<file path="src/rtl/shift_sequencer_if.sv">
// Shared MICRO-1 shifter types and the datapath-facing request/response bundle
// of the multi-bit shift sequencer.
package shift_sequencer_pkg;
  localparam int unsigned WORD_WIDTH = 16;

  typedef logic [WORD_WIDTH-1:0] micro1_machine_word_t;

  typedef enum logic [2:0] {
    NOP                  = 3'd0,
    LEFT_LOGICALLY       = 3'd1,
    RIGHT_LOGICALLY      = 3'd2,
    LEFT_ARITHMETICALLY  = 3'd3,
    RIGHT_ARITHMETICALLY = 3'd4,
    EXTENSION            = 3'd5,
    SWAP                 = 3'd6
  } shifter_operation_t;
endpackage

interface shift_sequencer_if
  import shift_sequencer_pkg::*;
#(
  parameter int unsigned COUNT_WIDTH = 4
) ();
  logic                   start;
  shifter_operation_t     operation;
  logic [COUNT_WIDTH-1:0] count;
  logic                   rotate;
  logic                   fill;
  micro1_machine_word_t   operand;
  logic                   busy;
  logic                   done;
  micro1_machine_word_t   result;
  logic                   carry;

  modport master (
    output start, operation, count, rotate, fill, operand,
    input  busy, done, result, carry
  );

  modport slave (
    input  start, operation, count, rotate, fill, operand,
    output busy, done, result, carry
  );
endinterface

</file>
<file path="src/rtl/shift_sequencer.sv">
// Multi-bit shift/rotate controller: steps the single-bit MICRO-1 shifter once
// per clock, feeding its output back, and returns the final word and carry.
module shift_sequencer
  import shift_sequencer_pkg::*;
#(
  parameter int unsigned COUNT_WIDTH = 4
) (
  input  logic                 clk,
  input  logic                 rst_n,
  shift_sequencer_if.slave     bus,
  output shifter_operation_t   sh_operation,
  output micro1_machine_word_t sh_in,
  output logic                 sh_cin,
  input  micro1_machine_word_t sh_out,
  input  logic                 sh_cout
);

  typedef enum logic [1:0] {
    IDLE  = 2'd0,
    SHIFT = 2'd1,
    DONE  = 2'd2
  } state_t;

  state_t                 state_q, state_d;
  shifter_operation_t     op_q, op_d;
  logic                   rotate_q, rotate_d;
  logic                   fill_q, fill_d;
  logic [COUNT_WIDTH-1:0] rem_q, rem_d;
  logic                   busy_q, busy_d;
  logic                   done_q, done_d;
  micro1_machine_word_t   result_q, result_d;
  logic                   carry_q, carry_d;
  shifter_operation_t     sh_operation_q, sh_operation_d;
  micro1_machine_word_t   sh_in_q, sh_in_d;
  logic                   sh_cin_q, sh_cin_d;
  micro1_machine_word_t   word_d;
  logic [COUNT_WIDTH-1:0] steps_c;

  // Rotates recirculate the bit about to fall off; everything else takes the fill bit.
  function automatic logic cin_sel(input shifter_operation_t op, input logic rot,
                                   input logic fil, input micro1_machine_word_t w);
    logic c;
    c = fil;
    if (rot && op == LEFT_LOGICALLY)  c = w[WORD_WIDTH-1];
    if (rot && op == RIGHT_LOGICALLY) c = w[0];
    return c;
  endfunction

  // Only true shifts honour count; the byte ops are a single shifter pass.
  always_comb begin
    steps_c = COUNT_WIDTH'(1);
    case (bus.operation)
      LEFT_LOGICALLY, RIGHT_LOGICALLY,
      LEFT_ARITHMETICALLY, RIGHT_ARITHMETICALLY: steps_c = COUNT_WIDTH'(bus.count);
      default:                                   steps_c = COUNT_WIDTH'(1);
    endcase
  end

  always_comb begin
    state_d  = state_q;
    op_d     = op_q;
    rotate_d = rotate_q;
    fill_d   = fill_q;
    rem_d    = rem_q;
    result_d = result_q;
    carry_d  = carry_q;
    word_d   = sh_in_q;

    case (state_q)
      SHIFT: begin
        word_d = sh_out;
        rem_d  = rem_q - COUNT_WIDTH'(1);
        if (rem_q == COUNT_WIDTH'(1)) begin
          state_d  = DONE;
          result_d = sh_out;
          carry_d  = sh_cout;
        end
      end
      default: begin
        state_d = IDLE;
        if (bus.start) begin
          op_d     = bus.operation;
          rotate_d = bus.rotate;
          fill_d   = bus.fill;
          word_d   = bus.operand;
          rem_d    = steps_c;
          if (steps_c == '0) begin
            state_d  = DONE;
            result_d = bus.operand;
            carry_d  = 1'b0;
          end else begin
            state_d = SHIFT;
          end
        end
      end
    endcase

    // Shifter drive is precomputed so it is valid from the first SHIFT cycle.
    busy_d         = (state_d == SHIFT);
    done_d         = (state_d == DONE);
    sh_operation_d = busy_d ? op_d : NOP;
    sh_in_d        = busy_d ? word_d : '0;
    sh_cin_d       = busy_d ? cin_sel(op_d, rotate_d, fill_d, word_d) : 1'b0;
  end

  always_ff @(posedge clk or negedge rst_n) begin
    if (!rst_n) begin
      state_q        <= IDLE;
      op_q           <= NOP;
      rotate_q       <= 1'b0;
      fill_q         <= 1'b0;
      rem_q          <= '0;
      busy_q         <= 1'b0;
      done_q         <= 1'b0;
      result_q       <= '0;
      carry_q        <= 1'b0;
      sh_operation_q <= NOP;
      sh_in_q        <= '0;
      sh_cin_q       <= 1'b0;
    end else begin
      state_q        <= state_d;
      op_q           <= op_d;
      rotate_q       <= rotate_d;
      fill_q         <= fill_d;
      rem_q          <= rem_d;
      busy_q         <= busy_d;
      done_q         <= done_d;
      result_q       <= result_d;
      carry_q        <= carry_d;
      sh_operation_q <= sh_operation_d;
      sh_in_q        <= sh_in_d;
      sh_cin_q       <= sh_cin_d;
    end
  end

  assign bus.busy     = busy_q;
  assign bus.done     = done_q;
  assign bus.result   = result_q;
  assign bus.carry    = carry_q;
  assign sh_operation = sh_operation_q;
  assign sh_in        = sh_in_q;
  assign sh_cin       = sh_cin_q;

endmodule

</file>
<file path="src/flat_wrapper.sv">
// flat-port wrapper written by rule: the top's interface ports become plain ports
module shift_sequencer_flat import shift_sequencer_pkg::*;
#(
  parameter int unsigned COUNT_WIDTH = 4
)
  (clk, rst_n, sh_operation, sh_in, sh_cin, sh_out, sh_cout, bus_start, bus_operation, bus_count, bus_rotate, bus_fill, bus_operand, bus_busy, bus_done, bus_result, bus_carry);
  shift_sequencer_if #(.COUNT_WIDTH(COUNT_WIDTH)) bus_i ();
  input  logic clk;
  input  logic rst_n;
  output shifter_operation_t sh_operation;
  output micro1_machine_word_t sh_in;
  output logic sh_cin;
  input  micro1_machine_word_t sh_out;
  input  logic sh_cout;
  input wire logic [$bits(bus_i.start)-1:0] bus_start;
  input wire logic [$bits(bus_i.operation)-1:0] bus_operation;
  input wire logic [$bits(bus_i.count)-1:0] bus_count;
  input wire logic [$bits(bus_i.rotate)-1:0] bus_rotate;
  input wire logic [$bits(bus_i.fill)-1:0] bus_fill;
  input wire logic [$bits(bus_i.operand)-1:0] bus_operand;
  output wire logic [$bits(bus_i.busy)-1:0] bus_busy;
  output wire logic [$bits(bus_i.done)-1:0] bus_done;
  output wire logic [$bits(bus_i.result)-1:0] bus_result;
  output wire logic [$bits(bus_i.carry)-1:0] bus_carry;
  assign bus_i.start = bus_start;
  assign bus_i.operation = bus_operation;
  assign bus_i.count = bus_count;
  assign bus_i.rotate = bus_rotate;
  assign bus_i.fill = bus_fill;
  assign bus_i.operand = bus_operand;
  assign bus_busy = bus_i.busy;
  assign bus_done = bus_i.done;
  assign bus_result = bus_i.result;
  assign bus_carry = bus_i.carry;
  shift_sequencer #(.COUNT_WIDTH(COUNT_WIDTH)) u_core (.clk(clk), .rst_n(rst_n), .bus(bus_i), .sh_operation(sh_operation), .sh_in(sh_in), .sh_cin(sh_cin), .sh_out(sh_out), .sh_cout(sh_cout));
endmodule
</file>
<file path="config.mk">
export PLATFORM = asap7
export DESIGN_NAME = shift_sequencer_flat
export DESIGN_NICKNAME = d
export VERILOG_FILES = /design/src/rtl/shift_sequencer_if.sv /design/src/rtl/shift_sequencer.sv /design/src/flat_wrapper.sv
export SDC_FILE = /design/constraint.sdc
export NUM_CORES = 1
export LEC_CHECK = 0
export ABC_CLOCK_PERIOD_IN_PS = 549
export BUFFER_PORTS_ARGS = -buffer_cell BUFx2_ASAP7_75t_R
export CAP_MARGIN = 20
export CORE_MARGIN = 1
export CORE_UTILIZATION = 56
export CORNER = BC
export DETAILED_ROUTE_END_ITERATION = 6
export MAX_ROUTING_LAYER = M5
export PLACE_DENSITY = 0.86
export SETUP_SLACK_MARGIN = 10.0
export SYNTH_ARGS = -nofsm -noshare
export SYNTH_HDL_FRONTEND = slang
export SYNTH_SLANG_ARGS = --single-unit
export TNS_END_PERCENT = 100
</file>
<file path="constraint.sdc">
# times in ps, capacitances in fF
create_clock -name clk -period 549 [get_ports clk]
set_clock_uncertainty 5 [all_clocks]
set_input_delay 54.9 -clock clk [delete_from_list [all_inputs] [get_ports clk]]
set_output_delay 54.9 -clock clk [all_outputs]
set_load 2 [all_outputs]
</file>
==> flow_summary.yaml, run 1 <==
layout:
  drive_gt1_share_pct: 43.1
  final_nets: 421
  layout.cells.non_filler: 432
  n_antenna_cell: 0
  area_growth_syn_to_layout_pct: 26.2
  nFillCells: 320
synth:
  yosysWarnings: 1
  syn_inst: 251
  synth-seq-cells: 48
  synth_cell_types: 28
  synth-xor-area-share_pct: 0.958
  synth.avg_cell_area_um2: 0.139
  synthSimpleGateAreaFrac_pct: 19.8
  yosysSeqAreaShare_pct: 52.0
  synth.top_cell.area_share_pct: 52.0
  synthesis.area_um2: 35.0
  synth.area.top_cells: "DFFASRHQNx1, OA21x2, AO21x1"
  yosys.area_share.adder_pct: 0
  yosysTopAreaCell: "DFFASRHQNx1"
  synth_compound_area_share_pct: 17.0
  synth_comb_area_leader: "simple AND/OR/NAND/NOR gates"
drt:
  vias_per_cell: 6.06
  wirelength_um: 714
  dr_total_vias: 2617
  postRouteAntennaNets: 0
  firstDrtPassIters: 4
  wl_per_cell_um: 1.65
  drc: 0
  drt_iter0_markers: 73
outcome:
  status: "complete, no violations"
pwr:
  ir_drop_uv: 3370
  p_leak_nw: 21.6
  powerDensity_nw_per_um2: 16000
  total_power_w: 0.000708
global_route:
  grt_max_degree: 49
  gr-total-overflow: 0
  grtUsageTotal_pct: 11.9
  grt_pass1_wl_um: 1150
  grt_pass1_vias: 2539
hold_path:
  whs_path_depth: 2
  hold-path-endpoint: "u_core.bus.carry"
  worst_hold_startpoint: "sh_cout"
  hold_class: "in -> reg"
clock_tree:
  cts_resized: 0
  clk_latency_ps: 40
  clock_path_buffers: 2
  cts_made_buffers: 5
  cts_sinks: 48
  postCtsSetupBuffers: 0
  clk_pin_slew_worst_paths_ps: 30
  cts-htree-levels: 2
  cts_tree: "built"
  hold_buffers: 0
  cts_root_buf: "BUFx2"
worst_setup_path:
  cp-end-kind: "flip-flop"
  path_class: "reg -> reg"
  cp_common_cell: "OA21x2"
  max_stage_delay_ps: 49
  path_buf_inv: 2
  r2r_start: "u_core.state_q[0]"
  crit_family: "buffers and inverters"
  worstPathCellList: "INVx1 > AND2x4 > OR4x1 > OA21x2 > INVx3 > OA21x2"
  rrSetupSlack_ps: 284
  worstPathRequired_ps: 571
  cp_data_arrival_time_ps: 287
  cp_max_fo: 21
  r2r-end: "u_core.bus.result[5]"
  r2r.worst_path.cells: 6
  critPathSlowestCell: "DFFASRHQNx1"
  startpoint_type: "flip-flop"
floorplan:
  rows: 28
  start_util_pct: 59.1
  die-area_um2: 98.1
  dieWidth_um: 9.91
  core-area_um2: 59.2
  die_h_um: 9.91
  pin_count: 84
flow_run:
  drv_cap: 0
timing:
  fin_crit_ps: 265
  fmax_mhz: 3770
  finalCritPeriodShare_pct: 48.3
  setup_violations: 0
  worstMarginPinSlew_ps: 155
  hold_violations: 0
  slew_viol_final: 0
  rsz0062_at_grt: "no"
  relSlewSlack_pct: 51.7
  fin_setup_tns_ps: 0
placement:
  portBuffers: 83
  dp_hpwl_um: 552
  numPlacedInstances: 425
  gp_congestion: 0.577
[through the flow]
stage | utilization [%] | hold WS, ps | instance area (um2) | setup WS (ps)
2_1_floorplan | - | 33.0 | 37.1 | 347
3_3_place_gp | 73.5 | 41.1 | 43.5 | 298
3_5_place_dp | 73.5 | 41.2 | 43.5 | 293
4_1_cts | 74.6 | 20.7 | 44.2 | 288
5_1_grt | 74.6 | 19.2 | 44.2 | 275
6_report | 74.6 | 21.0 | 44.2 | 284
[synthesized netlist by cell type, drive strengths merged]
cell	count
NOR2	1
INV	51
AO32	2
AO33	1
OA21	22
XNOR2	1
AND3	18
NAND2	7
AO21	26
OR4	3
DFFASRHQN	48
OR5	3
XOR2	1
OR3	4
OAI21	3
AOI21	1
BUF	12
TIEHI	1
OR2	17
AND2	23
OA211	5
AND4	1
[worst max-delay path by stage]
stage,startpoint,endpoint,cells past startpoint
2_1_floorplan,bus_operation[1],u_core.bus.result[10],7
3_3_place_gp,u_core.state_q[0],u_core.bus.result[12],6
3_5_place_dp,u_core.state_q[0],u_core.bus.result[12],6
4_1_cts,u_core.state_q[0],u_core.bus.result[12],6
5_1_grt,u_core.state_q[0],u_core.bus.result[13],6
6_report,u_core.state_q[0],u_core.bus.result[5],6
[flip-flops by register name (all words and copies together), names as in the netlist, 3 cells and up]
| register | cells |
|---|---|
| u_core.op_q | 3 |
| u_core.sh_operation | 3 |
| u_core.bus.result | 16 |
| u_core.sh_in | 16 |
| u_core.rem_q | 4 |
[report_power, final]
group / internal, W / total, W / switching (W)
sequential: 0.000231 / 0.000265 / 0.0000332
clock: 0.0000271 / 0.0000667 / 0.0000396
combinational: 0.000198 / 0.000377 / 0.000179
total: 0.000457 / 0.000708 / 0.000252
[kinds of logic after synthesis]
logic type	Yosys count
compound gates	60
other cells	1
xor+xnor	2
buf+inv	63
simple gates	77
flops	48
[cell usage in the layout (no fill, tap or decap), types with 2 or more instances in the layout]
cell,instances
AND2x2,22
AND3x1,18
AO21x1,25
AO32x1,2
BUFx2,89
DFFASRHQNx1,48
INVx1,49
NAND2x1,7
OA211x2,5
OA21x2,22
OAI21x1,3
OR2x2,17
OR3x1,4
OR4x1,3
OR5x1,3
TIEHIx1,48
[worst register-to-register path: cells and delay by family, from the launching register on]
kind,cells,stage delay (ps)
compound gates,2,59
simple gates,2,64
buf+inv,2,74
flops,1,49
[metal layers]
| layer | wire length (um) | global-route usage (%) |
|---|---|---|
| M6 | 0 | - |
| M5 | 46 | 3.88 |
| M7 | 0 | - |
| M2 | 233 | 19.2 |
| M4 | 77 | 2.60 |
| M3 | 356 | 19.0 |
[cell type report]
type | instances | area (um2) | area share (%)
repair buffers | 83 | 6.05 | 13.7
clock buffers | 7 | 0.671 | 1.52
well taps | 56 | 1.63 | 3.70
tie cells | 48 | 2.10 | 4.75
flip-flops and latches | 48 | 18.2 | 41.2
multi-input cells | 139 | 13.2 | 30.0
inverters | 51 | 2.27 | 5.15
(Power assumes the default switching activity.)
==> run 2: changes to the inputs <==
ABC_CLOCK_PERIOD_IN_PS = 210   (was 549)
CORE_UTILIZATION = 47   (was 56)
PLACE_DENSITY = 0.77   (was 0.86)
clock period = 210 ps   (was 549 ps; I/O delays follow)
==> run 2 against run 1 <==
The flow now finishes with violations (negative hold slack). Routed wire length up 9.0%. Critical endpoint is now u_core.bus.result[14]. Critical path type unchanged. Worst setup slack worse by 280 ps. Largest cell class unchanged. Fmax up 31%.
==> flow_summary.yaml, run 2 (synthesis results as in run 1) <==
clock_tree:
  cts_made_buffers: 5
  cts_tree: "built"
  cts_root_buf: "BUFx2"
  clk_pin_slew_worst_paths_ps: 32
  cts_sinks: 48
  clock_path_buffers: 2
  cts-htree-levels: 2
  clk_latency_ps: 41
worst_setup_path:
  r2r_start: "u_core.bus.done"
  cp_max_fo: 8
  crit_start: "u_core.bus.done"
  cp-end-kind: "flip-flop"
  startpoint_type: "flip-flop"
  rrSetupSlack_ps: 8
  path_class: "reg -> reg"
  critical_path.endpoint: "u_core.bus.result[14]"
  r2r-end: "u_core.bus.result[14]"
  worstPathRequired_ps: 234
  r2r.worst_path.cells: 6
  cp_data_arrival_time_ps: 226
global_route:
  gr-total-overflow: 0
  grt_pass1_vias: 2710
  grt_pass1_wl_um: 1250
  grtUsageTotal_pct: 11.4
  grt_max_degree: 49
layout:
  n_antenna_cell: 0
  multi_input_area_um2: 13.3
  drive_gt1_share_pct: 50.0
  final_nets: 466
  final_common_cell: "BUFx2"
  area_growth_syn_to_layout_pct: 38.1
  utilization_pct: 67.3
  mostFrequentLayoutCells: "BUFx2, DFFASRHQNx1, TIEHIx1, INVx1, AO21x1"
  seqCellArea_um2: 18.2
  nFillCells: 399
timing:
  relSlewSlack_pct: 51.2
  setup_violations: 0
  fin_crit_ps: 202
  rsz0062_at_grt: "yes"
  fmax_mhz: 4940
  worstMarginPinSlew_ps: 156
  finalHoldWorstSlack_ps: -1.28
  fin_setup_tns_ps: 0
  finalCritPeriodShare_pct: 96.3
  slew_viol_final: 0
  hold_violations: 2
floorplan:
  core-area_um2: 71.9
  dieWidth_um: 10.6
  pin_count: 84
  die_h_um: 10.6
  start_util_pct: 48.7
  rows: 31
  die-area_um2: 113
drt:
  drt_iter0_markers: 71
  firstDrtPassIters: 4
  postRouteAntennaNets: 0
  wl_m4_um: 75
  vias_per_cell: 5.69
  m2_length_um: 279
  drc: 0
  wirelength_um: 778
  route.m3.wl_um: 372
  wl_per_cell_um: 1.61
  dr_total_vias: 2752
flow_run:
  drv_cap: 0
outcome:
  status: "finished with violations"
  violations: "negative hold slack"
hold_path:
  hold_class: "in -> async"
placement:
  portBuffers: 83
  dp_hpwl_um: 578
  gp_congestion: 0.575
pwr:
  ir_drop_uv: 9170
  powerDensity_nw_per_um2: 41000
  p_leak_nw: 25.5
  total_power_w: 0.00198
==> run 2: changes by cell type in the layout (fill, tap and decap cells not counted) <==
| cell | before | now |
|---|---|---|
| NAND2x1 | 7 | 6 |
| BUFx2 | 89 | 114 |
| NAND2x2 | 0 | 1 |
| INVx1 | 49 | 47 |
| BUFx3 | 0 | 14 |
| INVx2 | 1 | 3 |
| BUFx6f | 0 | 4 |
| INVx4 | 0 | 1 |
| BUFx4f | 0 | 1 |
| INVx3 | 1 | 2 |
==> run 2: per-layer routing <==
layer  vias to the layer above  global-route usage [%]  share of wire, %
M7                           -                       -                 0
M6                           0                       -                 0
M5                           0                    3.70               6.6
M4                          57                    2.83               9.6
M3                         192                    17.7                48
M2                        1414                    18.5                36
M1                        1089                       -                 -
==> run 2: how the worst min path moves through the flow <==
| stage | to | slack [ps] | depth (start not counted) |
|---|---|---|---|
| after floorplan | u_core.bus.carry | -0.9 | 0 |
| after global placement | u_core.bus.carry | 33 | 2 |
| after detailed placement | u_core.bus.carry | 33 | 2 |
| after CTS | u_core.bus.result[15] | 0.8 | 3 |
| after global routing | u_core.rem_q[3] | 1 | 3 |
| final | u_core.fill_q | -1 | 1 |
==> run 2: power breakdown <==
part | switching [W] | leakage (nW) | total, W | internal (W)
clock | 0.000111 | 0.538 | 0.000185 | 0.0000737
sequential | 0.0000739 | 5.68 | 0.000679 | 0.000605
combinational | 0.000513 | 19.3 | 0.00112 | 0.000606
total | 0.000698 | 25.5 | 0.00198 | 0.00128
==> run 2: layout make-up <==
cell class / instances / area share, %
Multi-Input combinational cell: 139 / 27.5
Timing Repair Buffer: 127 / 20.3
Sequential cell: 48 / 37.6
Tie cell: 48 / 4.34
Clock inverter: 1 / 0.151
Clock buffer: 7 / 1.39
Timing Repair inverter: 1 / 0.151
Tap cell: 62 / 3.74
Inverter: 51 / 4.80
==> run 2: through the flow <==
step / area, um2 / std cells / hold slack (ps) / setup WS [ps]
2_1_floorplan: 37.1 / 298 / -0.903 / 10.8
3_3_place_gp: 44.7 / 442 / 32.5 / 10.9
3_5_place_dp: 44.7 / 442 / 32.8 / 7.79
4_1_cts: 47.6 / 477 / 0.763 / 9.17
5_1_grt: 48.3 / 484 / 0.974 / 6.23
6_report: 48.3 / 484 / -1.28 / 7.75
==> run 2: what timing repair did <==
action,CTS,global route
pin swaps,1,5
endpoints found under the hold margin,20,2
setup endpoints to repair,27,26
hold buffers,23,2
cloned,1,1
setup buffers,3,4
resized for setup,3,7
==> run 2: worst max-delay path, stage by stage (launching register included) <==
cell and delay [ps]:
DFFASRHQNx1 62, AND2x4 26, NAND2x1 11, OA21x2 31, BUFx6f 20, OR2x2 14
OA21x2 15
==> run 3: changes to the inputs <==
BUFFER_PORTS_ARGS = -buffer_cell BUFx4_ASAP7_75t_R   (was -buffer_cell BUFx2_ASAP7_75t_R)
==> run 3 against run 2 <==
The run now ends clean. Register-to-register slack better by 5 ps. Non-clock buffer count is 17 lower. Hold slack better by 5.4 ps. Global-route usage is 0.96 points lower. Cell count is 4.1% lower. Design area is 1.6% higher. Total power is 1.6% higher. First-iteration DRC count is 18% lower. Count of clock-buffer cells in the layout is 2 lower. Largest power group unchanged.
==> flow_summary.yaml, run 3 (synthesis results as in run 1) <==
timing:
  slew_viol_final: 0
  worstMarginPinSlew_ps: 103
  finalHoldWorstSlack_ps: 4.08
  setup_violations: 0
  rsz0062_at_grt: "no"
  fin_setup_tns_ps: 0
  hold_violations: 0
  finalCritPeriodShare_pct: 94.1
  fin_crit_ps: 198
  relSlewSlack_pct: 67.8
  fmax_mhz: 5060
worst_setup_path:
  crit_family: "simple AND/OR/NAND/NOR gates"
  cp_max_fo: 7
  r2r.worst_path.cells: 6
  worstSetupPathDepth: 6
  rrSetupSlack_ps: 12
  startpoint_type: "flip-flop"
  r2r-end: "u_core.bus.result[15]"
  critPathSlowestCell: "DFFASRHQNx1"
  crit_start: "u_core.bus.done"
  r2r_start: "u_core.bus.done"
  path_class: "reg -> reg"
  cp-end-kind: "flip-flop"
  max_stage_delay_ps: 60
  worstPathCellList: "AND2x4 > OR4x1 > OA21x2 > BUFx4f > AND2x2 > AO21x2"
  worstPathRequired_ps: 243
  cp_data_arrival_time_ps: 230
  path_buf_inv: 1
  critical_path.endpoint: "u_core.bus.result[15]"
layout:
  final_nets: 448
  nFillCells: 400
  n_antenna_cell: 0
  mostFrequentLayoutCells: "BUFx4, DFFASRHQNx1, TIEHIx1, INVx1, AO21x1"
  drive_gt1_share_pct: 47.5
  area_growth_syn_to_layout_pct: 40.2
  seqCellArea_um2: 18.2
  layout.cells.non_filler: 464
  multi_input_area_um2: 13.3
  utilization_pct: 68.3
  final_common_cell: "BUFx4"
floorplan:
  die_h_um: 10.6
  dieWidth_um: 10.6
  pin_count: 84
  die-area_um2: 113
  core-area_um2: 71.9
  start_util_pct: 48.7
  rows: 31
clock_tree:
  cts_root_buf: "BUFx2"
  cts_tree: "built"
  cts_made_buffers: 5
  cts_sinks: 48
  clk_latency_ps: 40
  clock_path_buffers: 2
  clk_pin_slew_worst_paths_ps: 29
  cts-htree-levels: 2
placement:
  gp_congestion: 0.562
  dp_hpwl_um: 563
  numPlacedInstances: 442
  portBuffers: 83
pwr:
  total_switching_power_w: 0.000676
  p_int_w: 0.00134
  total_power_w: 0.00201
  power_frac_comb_pct: 59.7
  clock_power_share_pct: 6.8
  ir_drop_uv: 8080
  power.switching_fraction_pct: 33.6
  sequentialPowerShare_pct: 33.6
  p_leak_nw: 27.1
  powerDensity_nw_per_um2: 41000
drt:
  m2_length_um: 245
  route.m3.wl_um: 341
  dr_total_vias: 2719
  wirelength_um: 720
  vias_per_cell: 5.86
  drc: 0
  firstDrtPassIters: 4
  wl_m4_um: 89
  wl_per_cell_um: 1.55
  drt_iter0_markers: 58
  postRouteAntennaNets: 0
global_route:
  gr-total-overflow: 0
  grt_pass1_vias: 2514
  grt_pass1_wl_um: 1150
  grtUsageTotal_pct: 10.4
  grt_max_degree: 44
hold_path:
  hold_class: "in -> reg"
flow_run:
  drv_cap: 0
outcome:
  status: "complete, no violations"
-- run 3: layout make-up --
type,instances,share of cell area [%]
tie cells,48,4.28
well taps,62,3.68
clock buffers,5,0.743
multi-input cells,139,27.0
flip-flops and latches,48,37.1
repair buffers,110,22.4
inverters,51,4.72
clock inverters,1,0.149
-- run 3: worst min-delay path by stage --
| stage | from | cells after the start | endpoint | slack, ps |
|---|---|---|---|---|
| 6_report | sh_cout | 3 | u_core.bus.carry | 4 |
| 5_1_grt | sh_cout | 3 | u_core.bus.carry | 2 |
| 4_1_cts | bus_operation[1] | 4 | u_core.op_q[1] | 3 |
| 3_5_place_dp | rst_n | 1 | u_core.rotate_q | 34 |
| 3_3_place_gp | rst_n | 1 | u_core.rotate_q | 34 |
| 2_1_floorplan | rst_n | 0 | u_core.bus.carry | -0.9 |
-- run 3: worst reg2reg max path, stage delays in order, from the launching register on --
cell and delay, ps:
DFFASRHQNx1 60, AND2x4 27, OR4x1 27, OA21x2 24, BUFx4f 20, AND2x2 15
AO21x2 17
-- run 3: power groups by stage --
stage	clock, W	combinational [W]	sequential [W]
after floorplan	0	0.000807	0.000682
after global placement	0	0.00115	0.000685
after detailed placement	0	0.00116	0.000686
after CTS	0.000139	0.00117	0.000674
after global routing	0.000148	0.00125	0.000683
final	0.000137	0.00120	0.000676
-- run 3: metal layers --
layer  vias to the layer above  GRT usage (%)  share of wire [%]
M5                           0           2.87                6.0
M7                           -              -                  0
M4                          53           2.72                 12
M1                        1051              -                  -
M3                         201           15.9                 47
M6                           0              -                  0
M2                        1414           17.6                 34
-- run 3: metrics by stage --
stage	setup slack, ps	cell area, um2
floorplan	10.8	37.1
global placement	12.8	47.2
detailed placement	9.84	47.2
CTS	11.6	48.4
global route	9.62	49.1
finish	12.4	49.1
-- run 3: repair_timing --
action	in CTS	in global routing
setup buffers	3	5
endpoints found under the setup margin	12	26
hold endpoints to repair	53	0
pin swaps	0	2
resized for setup	0	8
hold buffers	8	0
